### src/rtl/spi_regs_pkg.sv
// spi_regs_pkg: shared register map, CTRL bit positions, command layout and FSM state type
package spi_regs_pkg;
    localparam logic [2:0] ADDR_CTRL     = 3'd0;
    localparam logic [2:0] ADDR_PRESCALE = 3'd1;
    localparam logic [2:0] ADDR_COUNT_LO = 3'd2;
    localparam logic [2:0] ADDR_COUNT_HI = 3'd3;
    localparam logic [2:0] ADDR_LED      = 3'd4;
    localparam logic [2:0] ADDR_STATUS   = 3'd5;
    localparam logic [2:0] ADDR_ID       = 3'd6;
    localparam logic [2:0] ADDR_SCRATCH  = 3'd7;
    localparam int CTRL_EN       = 0;
    localparam int CTRL_DOWN     = 1;
    localparam int CTRL_CLR      = 2;
    localparam int CMD_WRITE_BIT = 7;
    localparam int LED_W         = 5;
    typedef enum logic [2:0] {ST_IDLE, ST_CMD, ST_WRITE, ST_READ, ST_IGNORE} state_t;
    function automatic logic cmd_ok(input logic [7:0] b);
        return b[6:3] == 4'd0;
    endfunction
endpackage

### src/rtl/spi_cmd_regs_counter_core.sv
// counter_core: free-running base divider, programmable prescaler and 16-bit up/down counter
//   in:  clk, rst, en, down, clr, prescale[7:0], load_lo, load_hi, load_data[7:0]
//   out: count[15:0], ovf_pulse (one cycle, on a counted wrap)
module counter_core #(
    parameter int DIV_W = 16
) (
    input  logic        clk,
    input  logic        rst,
    input  logic        en,
    input  logic        down,
    input  logic        clr,
    input  logic [7:0]  prescale,
    input  logic        load_lo,
    input  logic        load_hi,
    input  logic [7:0]  load_data,
    output logic [15:0] count,
    output logic        ovf_pulse
);
    logic [DIV_W-1:0] div_q, div_d;
    logic [7:0]       pre_q, pre_d;
    logic [15:0]      cnt_q, cnt_d;
    logic             strobe, tick, load;

    always_comb begin
        strobe = en && (div_q == {DIV_W{1'b1}});
        tick   = strobe && (pre_q == prescale);
        load   = load_lo || load_hi;
        div_d  = en ? div_q + {{(DIV_W-1){1'b0}}, 1'b1} : div_q;
        // a prescale lowered below the running count restarts the prescaler
        pre_d  = (pre_q > prescale) ? 8'd0 : strobe ? (tick ? 8'd0 : pre_q + 8'd1) : pre_q;
        cnt_d  = tick ? (down ? cnt_q - 16'd1 : cnt_q + 16'd1) : cnt_q;
        // a host write to either count byte replaces the tick result
        if (load)
            cnt_d = {load_hi ? load_data : cnt_q[15:8], load_lo ? load_data : cnt_q[7:0]};
        if (clr) begin
            cnt_d = '0;
            pre_d = '0;
            div_d = '0;
        end
        ovf_pulse = tick && !load && !clr && (down ? cnt_q == 16'h0000 : cnt_q == 16'hFFFF);
    end

    always_ff @(posedge clk) begin
        if (rst) begin
            div_q <= '0;
            pre_q <= '0;
            cnt_q <= '0;
        end else begin
            div_q <= div_d;
            pre_q <= pre_d;
            cnt_q <= cnt_d;
        end
    end

    assign count = cnt_q;
endmodule

### src/rtl/spi_cmd_regs.sv
// spi_cmd_regs: SPI command/address/data decoder driving an 8-entry register file and counter
//   in:  clk, rst, cs_n, rx_valid, rx_data[7:0]
//   out: tx_data[7:0] (reply for next transfer), leds[4:0], count[15:0]
module spi_cmd_regs
    import spi_regs_pkg::*;
#(
    parameter int         DIV_W    = 16,
    parameter logic [7:0] ID_VALUE = 8'hA5
) (
    input  logic             clk,
    input  logic             rst,
    input  logic             cs_n,
    input  logic             rx_valid,
    input  logic [7:0]       rx_data,
    output logic [7:0]       tx_data,
    output logic [LED_W-1:0] leds,
    output logic [15:0]      count
);
    state_t           state_q, state_d;
    logic [2:0]       addr_q, addr_d, addr_inc, rd_addr;
    logic [7:0]       tx_q, tx_d, rd_data, status;
    logic [7:0]       prescale_q, prescale_d, scratch_q, scratch_d, shadow_q, shadow_d;
    logic [LED_W-1:0] led_q, led_d;
    logic             en_q, en_d, down_q, down_d, ovf_q, ovf_d, cs_prev_q;
    logic             byte_in, cmd_good, cmd_wr, rd_load, wr, clr, load_lo, load_hi, ovf_pulse;

    counter_core #(.DIV_W(DIV_W)) u_core (
        .clk       (clk),
        .rst       (rst),
        .en        (en_q),
        .down      (down_q),
        .clr       (clr),
        .prescale  (prescale_q),
        .load_lo   (load_lo),
        .load_hi   (load_hi),
        .load_data (rx_data),
        .count     (count),
        .ovf_pulse (ovf_pulse)
    );

    always_comb begin
        byte_in  = !cs_n && rx_valid;
        cmd_good = cmd_ok(rx_data);
        cmd_wr   = rx_data[CMD_WRITE_BIT];
        addr_inc = addr_q + 3'd1;
        rd_addr  = (state_q == ST_CMD) ? rx_data[2:0] : addr_inc;
        rd_load  = byte_in && ((state_q == ST_CMD && cmd_good && !cmd_wr) || state_q == ST_READ);
        wr       = byte_in && state_q == ST_WRITE;
        load_lo  = wr && addr_q == ADDR_COUNT_LO;
        load_hi  = wr && addr_q == ADDR_COUNT_HI;
        status   = {7'd0, ovf_q};
    end

    always_comb begin
        rd_data = 8'h00;
        case (rd_addr)
            ADDR_CTRL:     rd_data = {6'd0, down_q, en_q};
            ADDR_PRESCALE: rd_data = prescale_q;
            ADDR_COUNT_LO: rd_data = count[7:0];
            ADDR_COUNT_HI: rd_data = shadow_q;
            ADDR_LED:      rd_data = {{(8-LED_W){1'b0}}, led_q};
            ADDR_STATUS:   rd_data = status;
            ADDR_ID:       rd_data = ID_VALUE;
            default:       rd_data = scratch_q;
        endcase
    end

    always_comb begin
        state_d = state_q;
        addr_d  = addr_q;
        tx_d    = tx_q;
        if (cs_n) begin
            state_d = ST_IDLE;
            tx_d    = status;
        end else if (state_q == ST_IDLE) begin
            tx_d = status;
            // only a genuine falling edge opens a transaction
            if (cs_prev_q)
                state_d = ST_CMD;
        end else if (rx_valid) begin
            case (state_q)
                ST_CMD: begin
                    if (!cmd_good) begin
                        state_d = ST_IGNORE;
                        tx_d    = 8'hFF;
                    end else begin
                        addr_d  = rx_data[2:0];
                        state_d = cmd_wr ? ST_WRITE : ST_READ;
                        tx_d    = cmd_wr ? 8'h00 : rd_data;
                    end
                end
                ST_WRITE: begin
                    addr_d = addr_inc;
                    tx_d   = 8'h00;
                end
                ST_READ: begin
                    addr_d = addr_inc;
                    tx_d   = rd_data;
                end
                default: tx_d = 8'hFF;
            endcase
        end
    end

    always_comb begin
        en_d       = en_q;
        down_d     = down_q;
        prescale_d = prescale_q;
        led_d      = led_q;
        scratch_d  = scratch_q;
        ovf_d      = ovf_q;
        clr        = 1'b0;
        // the high byte is frozen whenever the low byte is handed to the host
        shadow_d   = (rd_load && rd_addr == ADDR_COUNT_LO) ? count[15:8] : shadow_q;
        if (wr) begin
            case (addr_q)
                ADDR_CTRL: begin
                    en_d   = rx_data[CTRL_EN];
                    down_d = rx_data[CTRL_DOWN];
                    clr    = rx_data[CTRL_CLR];
                end
                ADDR_PRESCALE: prescale_d = rx_data;
                ADDR_LED:      led_d      = rx_data[LED_W-1:0];
                ADDR_STATUS:   ovf_d      = ovf_q & ~rx_data[0];
                ADDR_SCRATCH:  scratch_d  = rx_data;
                default: ;
            endcase
        end
        if (ovf_pulse)
            ovf_d = 1'b1;
    end

    always_ff @(posedge clk) begin
        if (rst) begin
            state_q    <= ST_IDLE;
            addr_q     <= '0;
            tx_q       <= '0;
            en_q       <= 1'b0;
            down_q     <= 1'b0;
            prescale_q <= '0;
            led_q      <= '0;
            scratch_q  <= '0;
            shadow_q   <= '0;
            ovf_q      <= 1'b0;
            cs_prev_q  <= 1'b0;
        end else begin
            state_q    <= state_d;
            addr_q     <= addr_d;
            tx_q       <= tx_d;
            en_q       <= en_d;
            down_q     <= down_d;
            prescale_q <= prescale_d;
            led_q      <= led_d;
            scratch_q  <= scratch_d;
            shadow_q   <= shadow_d;
            ovf_q      <= ovf_d;
            cs_prev_q  <= cs_n;
        end
    end

    assign tx_data = tx_q;
    assign leds    = led_q;
endmodule
### config.mk
export PLATFORM = ihp-sg13g2
export DESIGN_NAME = spi_cmd_regs
export DESIGN_NICKNAME = d
export VERILOG_FILES = /design/src/rtl/spi_regs_pkg.sv /design/src/rtl/spi_cmd_regs_counter_core.sv /design/src/rtl/spi_cmd_regs.sv
export SDC_FILE = /design/constraint.sdc
export NUM_CORES = 1
export LEC_CHECK = 0
export ABC_AREA = 1
export BUFFER_PORTS_ARGS = -buffer_cell sg13g2_buf_4
export CAP_MARGIN = 30
export CORE_MARGIN = 24
export CORE_UTILIZATION = 60
export CTS_BUF_LIST = sg13g2_buf_16
export DETAILED_ROUTE_END_ITERATION = 12
export PLACE_DENSITY = 0.81
export SLEW_MARGIN = 10
export SYNTH_ARGS = -nofsm -noshare
export SYNTH_HDL_FRONTEND = slang
export SYNTH_SLANG_ARGS = --single-unit
### constraint.sdc
create_clock -name clk -period 2.2 [get_ports clk]
set_input_delay 0.33 -clock clk [delete_from_list [all_inputs] [get_ports clk]]
set_output_delay 0.33 -clock clk [all_outputs]
set_load 0.05 [all_outputs]
# --- Word level (Yosys, flattened, before mapping) ---
# Index checks and enable logic that the tools add are counted.
word_totals:
  register_bits: 87
  output_inout_bits: 29
  word_cells: 121
op_classes:
  n_addsub: 5
  magnitude_cmp: 1
  n_eq_ne: 22
  muxes: 28
  bitwise_logic: 4
  reduce_logical: 45
ops:
  columns: ["operator", "n"]
  rows:
  - ["$pmux 8 s7", 1]
  - ["$mux 16", 3]
  - ["$mux 8", 5]
  - ["$add 16x1->16 const B", 2]
  - ["$eq 16x16->1 const B", 2]
  - ["$pmux 8 s3", 1]
  - ["$mux 3", 7]
  - ["$eq 3x2->1 const B", 6]
  - ["$eq 3x3->1 const B", 6]
  - ["$logic_not 16->1", 1]
  - ["$sub 16x1->16 const B", 1]
  - ["$reduce_and 2->1", 7]
  - ["$logic_and 1x1->1", 13]
  - ["$reduce_bool 2->1", 6]
  - ["$mux 1", 10]
  - ["$eq 3x1->1 const B", 3]
  - ["$logic_not 3->1", 3]
  - ["$add 8x1->8 const B", 1]
  - ["$eq 8x8->1", 1]
  - ["$gt 8x8->1", 1]
  - ["$pmux 3 s2", 1]
  - ["$reduce_or 2->1", 3]
  - ["$reduce_or 3->1", 2]
  - ["$reduce_and 5->1", 1]
  - ["other kinds (10)", 18]

# --- Depth between registers and ports, before layout ---
# Gate-level depths: netlist of the first run.
logic_depth:
  depth_word: 11
  mapped_depth: 18

# --- Hierarchy ---
# A second synthesis of the first run with hierarchy kept.
hier_totals:
  hier_cells: 765
  area_unflattened_um2: 9913.1
by_module_without_submodules:
  columns: ["module", "n_inst", "cells_each", "area_each_um2"]
  rows:
  - ["counter_core", 1, 438, 5268.8]
  - ["spi_cmd_regs", 1, 327, 4644.4]

# --- Worst setup path after synthesis of the first run ---
# OpenSTA, ideal clock, no wires.
synth_path:
  path_type: "register to register"
  start: "register en_q"
  end: "register u_core.cnt_q[0], in the netlist u_core.count[0]"
  t_arrival_ns: 1.596
  required_time_ns: 2.081
  slack_ns: 0.484
  path_stages_with_launch: 12
  path_buffers: 0
  period_less_slack_ns: 1.716
  path_cell_list: "dfrbpq_1 nand3_1 nor3_2 nand4_1 nor3_2 nand4_1 nor3_2 nand3_1 nand2_2 nand2_2 nand2_1 nor2b_2"
synth_between:
  elab_chain_cells: 4
synth_rtl:
  columns: ["element", "line", "rtl"]
  rows:
  - ["from (decl)", "spi_cmd_regs.sv:24", "logic en_q, en_d, down_q, down_d, ovf_q, ovf_d, cs_prev_q;"]
  - ["from (signal assigned)", "spi_cmd_regs.sv:150", "en_q <= en_d;"]
  - ["$logic_and 1x1->1", "spi_cmd_regs_counter_core.sv:25", "strobe = en && (div_q == {DIV_W{1'b1}});"]
  - ["$logic_and 1x1->1", "spi_cmd_regs_counter_core.sv:26", "tick = strobe && (pre_q == prescale);"]
  - ["$reduce_bool 2->1 (no source line)", null, null]
  - ["$reduce_and 2->1 (no source line)", null, null]
  - ["to (signal assigned)", "spi_cmd_regs_counter_core.sv:51", "cnt_q <= cnt_d;"]
  - ["to (decl)", "spi_cmd_regs_counter_core.sv:21", "logic [15:0] cnt_q, cnt_d;"]
# No other way between the ends.
# A chain may end at the register's enable or synchronous reset.

# --- Worst setup path in the final report of the first run ---
layout_path:
  start: "register u_core.div_q[1]"
  end: "register u_core.cnt_q[13], in the netlist u_core.count[13]"
layout_between:
  elab_chain_cells: 5
layout_rtl:
  columns: ["element", "line", "rtl"]
  rows:
  - ["from (decl)", "spi_cmd_regs_counter_core.sv:19", "logic [DIV_W-1:0] div_q, div_d;"]
  - ["from (signal assigned)", "spi_cmd_regs_counter_core.sv:49", "div_q <= div_d;"]
  - ["$eq 16x16->1", "spi_cmd_regs_counter_core.sv:25", null]
  - ["$logic_and 1x1->1", "spi_cmd_regs_counter_core.sv:25", null]
  - ["$logic_and 1x1->1", "spi_cmd_regs_counter_core.sv:26", null]
  - ["$reduce_bool 2->1 (no source line)", null, null]
  - ["$reduce_and 2->1 (no source line)", null, null]
# No other way between the ends.

==> run metrics, run 1 <==
outcome=finished with violations; failing checks=fanout limit; Slew Limit Fails=0; critical path data arrival time=approximately 2.2 ns; worst slew pin tran=0.4526 ns; Metal3 usage=0.1417; root buffer cell=buf_16; TritonCTS clock tree=done; Metal2 global-route usage=0.2428; number of buffers created by CTS=17; drt drc=0; f_max=0.4896 GHz; share of cells above drive strength 1=0.08797; clock skew=0.01566 ns; die height=174.5 um; Final period util=0.9284; I/O pin cnt=41; core footprint=roughly 15,000 um^2; Max-Cap Viols=0; total grt overflow=0; CP top delay family=simple AND/OR/NAND/NOR gates; WS Path Type=reg2reg; Mapped Cells=~730; Post-Synthesis Cell Area=around 9600 um^2; max-fanout violation count=1; ANT cells=0; Fill cells=692; Final Wtd Congestion=between 0.4 and 0.5; final setup fails=0; crit end category=register; Slowest-stage cell, CP=nand4_1; largest stage delay on the critical path=around 0.23 ns; Synth cell types=28; largest cells by area after synthesis=dfrbpq_1 44%, nand2_1 8.8%, a21oi_1 7.0%; Worst Slack Setup Final=between 0.15 and 0.2 ns; Port Buffers=40; Yosys reg bits=87; DIE AREA=30,460 um^2; Synth warnings=1; wire per inst=about 24 um; slew margin rel.=0.8195; ANT nets after route=0; dpl ws=between 0.15 and 0.2 ns; # rows=32; Final Critical Period=2.042 ns; Max clock buf depth=2; Area Growth Syn to Fin=22.47%; Final Net Count=903; GRT Total Usage=0.09482; PwrDens=about 330 nW/um^2; vias per cell=5.993; Static Leak=287.2 nW; Worst VDD drop=roughly 11 mV; sequential area share after synthesis=0.4437; GR peak layer=Metal2; initial core utilization=0.6292; worst path cell trace=nand3_1 > nor3_2 > nand4_1 > nor3_2 > nand4_1 > nor3_2 > buf_1 > nand4_1 > buf_1 > nand2_2 > nand2_1 > nand2_1 > nor2b_1; initial antenna violation count=0; total iterations of the first detailed-routing run=5; Synth Area per Inst=13.18 um^2; WL final=~21,000 um; DP HPWL=around 17,000 um; largest net degree at the start of global routing=17; crit path max fanout=8; CTS HTree Levels=4; Req. time, crit path=2.31 ns; Reg clk slew, reported paths=roughly 0.020 ns; WHS=0.2785 ns; area share of the largest cell type after synthesis=0.4437; startpoint class of the critical path=register; final hold vios=0; via count=5,382; die width=174.5 um; HP Class=in2reg; Metal4 GRT Util=0.006663; starting DRC count in detailed routing=454; tapcells inserted=0; first-pass GRT wire length=between 30,000 and 40,000 um; vias in the first global route=5,213; Top FF cell, synth=dfrbpq_1; Synth area leader=dfrbpq_1; worst skew pair latency=0.22 ns; Crit path buffers/inverters=2; Sink Count=between 80 and 90
-- layout make-up --
class / count / area, um^2 / share of cell area
tie: 87 / 631.4 / 0.05366
inverter: 110 / 598.8 / 0.05089
multi-input combinational: 505 / 4545 / 0.3863
clock buffer: 17 / 771.1 / 0.06554
clock inverter: 9 / 48.99 / 0.004163
timing repair buffer: 83 / 909.0 / 0.07726
sequential: 87 / 4262 / 0.3622
-- sequential cells by signal, indices dropped and copies added (netlist names) --
register      count
addr_q            3
cs_prev_q         1
down_q            1
en_q              1
leds              5
ovf_q             1
prescale_q        8
scratch_q         8
shadow_q          8
state_q           3
tx_data           8
u_core.count     16
u_core.div_q     16
u_core.pre_q      8
-- layer usage --
layer   share of wire  wire [um]
Metal5         0.0059        126
Metal2           0.52      11070
Metal4          0.069       1478
Metal3           0.41       8820
-- cells in the final DEF (no fill, tap or decap), drive strengths merged --
cell / Yosys / layout
buf: 26 / 100
nor4: 7 / 7
tiehi: 1 / 87
a22oi: 23 / 23
o21ai: 56 / 56
and2: 3 / 3
nand3b: 4 / 4
nand4: 6 / 6
a21o: 3 / 3
or2: 2 / 2
and3: 1 / 1
nor3: 37 / 37
xnor2: 12 / 12
xor2: 10 / 10
nand3: 38 / 38
a21oi: 74 / 74
nor2b: 27 / 27
dfrbpq: 87 / 87
nand2b: 6 / 6
nor2: 71 / 71
a221oi: 5 / 5
inv: 110 / 119
nand2: 120 / 120
-- logic make-up (layout without fill, tap and decap cells) --
logic type,Yosys count,count (layout),share of synthesized area
DFF,87,87,0.4437
other,1,87,0.0007555
and+or+nand+nor,322,322,0.2795
xor gates and xnor gates,22,22,0.03324
AOI/OAI and AO/OA,161,161,0.1603
buffers and inverters,136,219,0.08254
-- power by group --
group          total [mW]  switching, mW  internal, mW
combinational      0.0959         0.0712        0.0247
clock                1.63          0.502          1.13
sequential           2.15        0.00135          2.15
total                3.87          0.574          3.30
-- synthesized netlist by cell type (7+ instances only) --
library cell	n
nor4_1	7
nand3_1	38
xnor2_1	12
buf_1	23
nor3_1	34
a21oi_1	74
inv_1	110
dfrbpq_1	87
nor2b_2	8
xor2_1	10
nor2_1	70
a22oi_1	23
nand2_1	116
nor2b_1	19
o21ai_1	56
-- path summary, 6_finish.rpt --
check / start / slack [ns] / cells past startpoint / endpoint
worst max-delay path: u_core.div_q[1] / 0.16 / 13 / u_core.count[13]
worst min-delay path: rst / 0.28 / 2 / ovf_q
worst max register to register: u_core.div_q[1] / 0.16 / 13 / u_core.count[13]
worst min register to register: scratch_q[3] / 0.29 / 2 / scratch_q[3]
-- per-stage QoR --
stage | std cells | TNS, ns | util | cell area [um^2] | total power, mW
after floorplan | 815 | 0 | - | 10230 | 2.220
after detailed placement | 863 | 0 | 0.7125 | 10880 | 2.255
after CTS | 889 | 0 | 0.7662 | 11700 | 3.884
after global routing | 898 | -0.1743 | 0.7706 | 11770 | 3.956
final | 898 | 0 | 0.7706 | 11770 | 3.872
after global placement | 863 | 0 | 0.7125 | 10880 | 2.253
-- what timing repair did --
action,in CTS,in global routing
hold buffers,0,0
endpoints found under the setup margin,0,16
gates resized for setup,0,1
setup buffers,0,9
(Power assumes the default switching activity.)
==> run 2: changes to the inputs <==
Settings changed: ABC_AREA 1 to default.
==> run 2 against run 1 <==
  * The flow still finishes with violations (fanout limit)
  * Area after synthesis grew 9.0%
  * First-iteration DRC count decreased by 7.5%
  * Clock power hardly changed
  * Non-clock buffer count is 3 higher
  * Cell count decreased by 6.6%
  * Sequential share of layout area fell by 1.3 points
  * Clock skew down 0.0075 ns
  * Die area increased by 6.5%
  * Via count up 0.43%
  * Synthesized cell count fell by 2.9%
  * Global-route usage down 0.067 points
  * Routed wire length rose by 4.7%
  * Largest cell class unchanged
==> run metrics, run 2 <==
outcome=finished with violations; failing checks=fanout limit; clock skew=0.008166 ns (-0.007496 ns); tapcells inserted=0 (unchanged); sequential area share after synthesis=0.4070 (-0.03668); CTS HTree Levels=4 (unchanged); vias per cell=6.442 (+7.5%); Area Growth Syn to Fin=16.44%; Setup Buffers After CTS=0 (unchanged); total grt overflow=0 (unchanged); switching pwr=0.5925 mW (+3.2%); Reg2Reg Depth=8 (-5); Final period util=0.8294 (-0.09898); cts hold-fix bufs=0 (unchanged); initial antenna violation count=0 (unchanged); Slew Limit Fails=0 (unchanged); Slowest-stage cell, CP=a22oi_1; WS Path Type=reg2reg; Metal4 wire length=1812 um (+23%); slew margin rel.=0.8512 (+0.03172); Top FF cell, synth=dfrbpq_1; Metal2 WL=11,040 um (-0.28%); most frequent cell after synthesis=dfrbpq_1; total iterations of the first detailed-routing run=5 (unchanged); Post-Place Cell Area=11,370 um^2 (+4.6%); startpoint class of the critical path=register; dpl ws=0.3217 ns (+0.1487 ns); number of buffers created by CTS=17 (unchanged); largest cells by area after synthesis=dfrbpq_1 41%, a21oi_1 5.3%, nand2_1 4.7%; I/O pin cnt=41 (unchanged); top post-synthesis cells by count=87 x dfrbpq_1, 68 x nand2_1, 61 x a21oi_1; final setup fails=0 (unchanged); most frequent cells in the layout=87 x dfrbpq_1, 87 x tiehi, 68 x nand2_1, 61 x a21oi_1, 58 x nor2_1; Worst VDD drop=15.76 mV (+42%); Static Leak=367.6 nW (+28%); CP dominant cell by count=buf_1; Post-Synthesis Cell Area=10,470 um^2 (+9.0%); WL final=22,500 um (+4.7%); max-fanout violation count=1 (unchanged); Final Instance Count excl. Fillers=839 (-6.6%); DIE AREA=32,440 um^2 (+6.5%); combinational group share of total power=0.027 (+0.002); Mapped Cells=708 (-2.9%); critical path data arrival time=1.91 ns (-0.24 ns); Crit path buffers/inverters=3 (+1); initial core utilization=0.6173 (-0.01183); crit path max fanout=8 (unchanged); # rows=34 (+6.3%); Final Wtd Congestion=0.5345 (+8.6%); Req. time, crit path=2.28 ns (-0.03 ns); Yosys reg bits=87 (unchanged); worst slew pin tran=0.3731 ns (-0.07954 ns); Flop pwr share=0.552 (-0.003); DP HPWL=17,420 um (+5.1%); core footprint=16,960 um^2 (+11%); CP top delay family=buffers and inverters; f_max=0.5480 GHz (+12%); die width=180.1 um (+3.2%); Reg clk slew, reported paths=0.02 ns (about the same); first-pass GRT wire length=36,030 um (+6.6%); root buffer cell=buf_16; post-route cell area=12,190 um^2 (+3.6%); final hold vios=0 (unchanged); Synth area leader=dfrbpq_1; TritonCTS clock tree=done; die height=180.1 um (+3.2%); CP Depth=8 (-5); Max clock buf depth=2 (unchanged); Worst Slack Setup Final=0.3753 ns (+0.2178 ns); Port Buffers=40 (unchanged); starting DRC count in detailed routing=420 (-7.5%); wire per inst=26.82 um (+12%); Synth Area per Inst=14.79 um^2 (+12%); hold depth=2 (unchanged); GRT Total Usage=0.09415 (-0.0006688); Synth warnings=1 (unchanged); PwrDens=319.4 nW/um^2 (-2.9%); area share of the largest cell type after synthesis=0.4070 (-0.03668); switching share of total power=0.1521 (+0.003802); Fin Setup TNS=0 ns (unchanged); largest stage delay on the critical path=0.26 ns (+0.03 ns); Max-Cap Viols=0 (unchanged); Sink Count=87 (unchanged); worst path cell trace=nand3b_1 > nor3_1 > buf_1 > buf_1 > a22oi_1 > buf_1 > a21o_1 > a21oi_1; Resized cells post-CTS=0 (unchanged); ANT cells=0 (unchanged); placed cell count=813 (-5.8%); HP Class=in2reg; Final Net Count=844 (-6.5%); crit end category=register; worst skew pair latency=0.22 ns (about the same); vias in the first global route=5,377 (+3.1%); ANT nets after route=0 (unchanged); drt drc=0 (unchanged); via count=5,405 (+0.43%); share of cells above drive strength 1=0.08582 (-0.002157); routed wl Metal3=9558 um (+8.4%); Final Critical Period=1.825 ns (-0.2178 ns); Clock Power Share=0.422 (+0.002); largest net degree at the start of global routing=17 (unchanged); RSZ-0062 raised after global routing=no; Synth cell types=36 (+29%); internal power=3.302 mW (+0.15%)
run 2: cell count changes in the layout (fill, tap and decap cells not counted), sizes merged, moves of 16 or more:
cell    delta
nor3      -19
mux2      +24
nand2b    +26
nand2     -51
inv       -85
and2      +16
run 2: worst register-to-register path, stage delays in order, from the launching register on:
cell	delay [ns]
dfrbpq_1	0.23
nand3b_1	0.26
nor3_1	0.19
buf_1	0.16
buf_1	0.19
a22oi_1	0.26
buf_1	0.20
a21o_1	0.14
a21oi_1	0.07
run 2: through the flow:
stage	power, mW	utilization	hold slack (ns)
2_1_floorplan	2.232	-	0.2707
3_3_place_gp	2.263	0.6705	0.2787
3_5_place_dp	2.265	0.6705	0.2867
4_1_cts	3.911	0.7188	0.2609
5_1_grt	3.987	0.7188	0.2534
6_report	3.895	0.7188	0.2736
run 2: power groups by stage:
stage	Sequential [mW]	Clock, mW	Combinational (mW)
floorplan	2.17	0	0.0649
global placement	2.17	0	0.0973
detailed placement	2.17	0	0.0993
CTS	2.15	1.66	0.100
global route	2.15	1.72	0.116
finish	2.15	1.64	0.105
run 2: kinds of logic after synthesis:
| logic type | Yosys count | synth area share |
|---|---|---|
| mux | 24 | 0.04158 |
| simple gates | 315 | 0.2779 |
| xor+xnor | 36 | 0.04990 |
| other cells | 1 | 0.0006930 |
| flops | 87 | 0.4070 |
| buf+inv | 92 | 0.07415 |
| compound gates | 153 | 0.1488 |
run 2: final cells by class:
class / instances / area [um^2]
clock inverter: 9 / 48.99
sequential: 87 / 4262
fill: 798 / 4770
clock buffer: 17 / 771.1
inverter: 25 / 136.1
multi-input combinational: 528 / 5427
tie: 87 / 631.4
timing repair buffer: 86 / 918.1
run 2: layer usage:
layer	global-route usage	part of all wire	vias up
Metal5	0	0.0040	-
Metal1	-	-	2675
Metal4	0.01027	0.081	12
Metal2	0.2329	0.49	2422
Metal3	0.1443	0.42	296
run 2: final timing paths:
kind	start	to	slack (ns)
worst min register to register	tx_data[3]	tx_data[3]	0.30
worst min-delay path	rst	scratch_q[7]	0.27
worst max-delay path	state_q[2]	u_core.count[13]	0.38
worst max register to register	state_q[2]	u_core.count[13]	0.38
==> run 3: changes to the inputs <==
Settings changed: ABC_AREA from default to 1.
Clock period 2.2 ns to 1.84 ns, I/O delays scaled along.
==> run 3 against run 2 <==
  * The flow finishes with violations (fanout limit, setup timing)
  * Fmax decreased by 3.3%
  * Via count increased by 3.8%
  * Flip-flop and latch count unchanged
  * Utilization increased by 7.9 points
  * Setup slack got worse by 0.42 ns
  * Routed wire length decreased by 0.89%
  * Sequential share of layout area increased by 0.061 points
==> run metrics, run 3 (same netlist as run 1, synthesis figures left out) <==
Static Leak=273.7 nW (-26%); WL final=22,300 um (-0.89%); final setup fails=15 (+15); number of buffers created by CTS=17 (unchanged); PwrDens=379.9 nW/um^2 (+19%); Final Instance Count excl. Fillers=917 (+9.3%); DP HPWL=16,950 um (-2.7%); Worst VDD drop=15.86 mV (+0.63%); tapcells inserted=0 (unchanged); hold depth=2 (unchanged); initial antenna violation count=0 (unchanged); slew margin rel.=0.8606 (+0.009423); Critical Path Sink=u_core.pre_q[1]; combinational group share of total power=0.026 (about the same); Final Util=0.7979 (+0.07906); failing checks=fanout limit, setup timing; Worst Slack Setup Final=-0.04710 ns (-0.4224 ns); Clock Power Share=0.419 (-0.003); worst slew pin tran=0.3495 ns (-0.02363 ns); CTS HTree Levels=4 (unchanged); Final Critical Period=1.887 ns (+0.06240 ns); Max-Cap Viols=0 (unchanged); Flop pwr share=0.555 (+0.003); I/O pin cnt=41 (unchanged); Final Wtd Congestion=0.5026 (-6.0%); starting DRC count in detailed routing=389 (-7.4%); Final Net Count=922 (+9.2%); critical path data arrival time=1.97 ns (+0.06 ns); commonest non-fill, non-tap cell in the layout=inv_1; vias per cell=6.118 (-5.0%); Reg2Reg Depth=13 (+5); startpoint class of the critical path=register; Fin Setup TNS=-0.2372 ns (-0.2372 ns); total grt overflow=0 (unchanged); R2R setup slack=-0.05 ns (-0.42 ns); crit end category=register; vias in the first global route=5,228 (-2.8%); drt drc=0 (unchanged); Port Buffers=40 (unchanged); TritonCTS clock tree=done; root buffer cell=buf_16; Max clock buf depth=2 (unchanged); ANT cells=0 (unchanged); worst skew pair latency=0.21 ns (about the same); die height=174.5 um (-3.1%); largest net degree at the start of global routing=17 (unchanged); CP Launch Point=u_core.div_q[0]; wire per inst=24.32 um (-9.3%); Req. time, crit path=1.92 ns (-0.36 ns); Design Power=4.629 mW (+19%); reg2reg end=u_core.pre_q[1]; share of cells above drive strength 1=0.1374 (+0.05159); Fill cells=644 (-19%); placed cell count=878 (+8.0%); crit path max fanout=5 (-3); switching share of total power=0.1475 (-0.004576); RSZ-0062 raised after global routing=yes; internal power=3.946 mW (+19%); Slew Limit Fails=0 (unchanged); Final period util=1.026 (+0.1962); Reg clk slew, reported paths=0.02 ns (about the same); die width=174.5 um (-3.1%); WHS=0.2168 ns (-0.05685 ns); most frequent cells in the layout=117 x inv_1, 95 x nand2_1, 87 x tiehi, 85 x dfrbpq_1, 71 x a21oi_1; GRT Total Usage=0.09485 (+0.0007007); outcome=finished with violations; via count=5,610 (+3.8%); first-pass GRT wire length=33,830 um (-6.1%); dpl ws=-0.02821 ns (-0.3499 ns); ANT nets after route=0 (unchanged); WS Path Type=reg2reg; final hold vios=0 (unchanged); DIE AREA=30,460 um^2 (-6.1%); total iterations of the first detailed-routing run=5 (unchanged); max-fanout violation count=1 (unchanged); clock skew=0.005157 ns (-0.003009 ns); Reg2Reg Launch Point=u_core.div_q[0]; Area Growth Syn to Fin=26.82%; f_max=0.5299 GHz (-3.3%); HP Class=in2reg; Sink Count=87 (unchanged); core footprint=15,270 um^2 (-10%); # rows=32 (-5.9%); Post-Place Cell Area=11,010 um^2 (-3.2%); post-route cell area=12,180 um^2 (about the same); initial core utilization=0.6292 (+0.01183); switching pwr=0.6830 mW (+15%)
run 3: timing repair:
| action | in CTS | in global routing |
|---|---|---|
| gates resized for setup | 0 | 50 |
| setup buffers | 2 | 11 |
| hold buffers | 0 | 0 |
| endpoints found under the setup margin | 4 | 42 |
| cloned | 0 | 0 |
| pin swaps | 2 | 13 |
run 3: power groups by stage:
stage | Clock (mW) | Sequential [mW] | Combinational [mW]
3_5_place_dp | 0 | 2.59 | 0.108
6_report | 1.94 | 2.57 | 0.118
2_1_floorplan | 0 | 2.59 | 0.0633
3_3_place_gp | 0 | 2.59 | 0.104
5_1_grt | 2.04 | 2.57 | 0.131
4_1_cts | 1.96 | 2.57 | 0.109
run 3: worst min-delay path by stage:
stage	start	slack, ns	endpoint
global route	rst	0.21	tx_data[0]
finish	rst	0.22	ovf_q
detailed placement	scratch_q[2]	0.28	scratch_q[2]
floorplan	scratch_q[7]	0.27	scratch_q[7]
CTS	rst	0.21	tx_data[0]
global placement	scratch_q[2]	0.28	scratch_q[2]
run 3: critical path, stage by stage (launching register included):
cell and delay, ns:
dfrbpq_2 0.19, nand3_1 0.15, nor3_2 0.13, nand4_1 0.22, nor3_2 0.14, nand4_1 0.17, nor3_2 0.19, buf_1 0.12
nand2_2 0.08, buf_8 0.10, buf_16 0.08, nor2_2 0.06, nor2_2 0.05, nor3_2 0.09
run 3: per-layer routing:
| metal | wire [um] | global-route usage |
|---|---|---|
| Metal2 | 11430 | 0.2417 |
| Metal3 | 9134 | 0.1434 |
| Metal4 | 1676 | 0.005649 |
| Metal5 | 62 | 0 |
run 3: layout make-up:
class | instances | area [um^2] | share of cell area
tie | 87 | 631.4 | 0.05182
clock inverter | 9 | 48.99 | 0.004021
timing repair buffer | 102 | 1163 | 0.09546
clock buffer | 17 | 771.1 | 0.06329
inverter | 110 | 613.3 | 0.05034
multi-input combinational | 505 | 4690 | 0.3850
sequential | 87 | 4266 | 0.3501
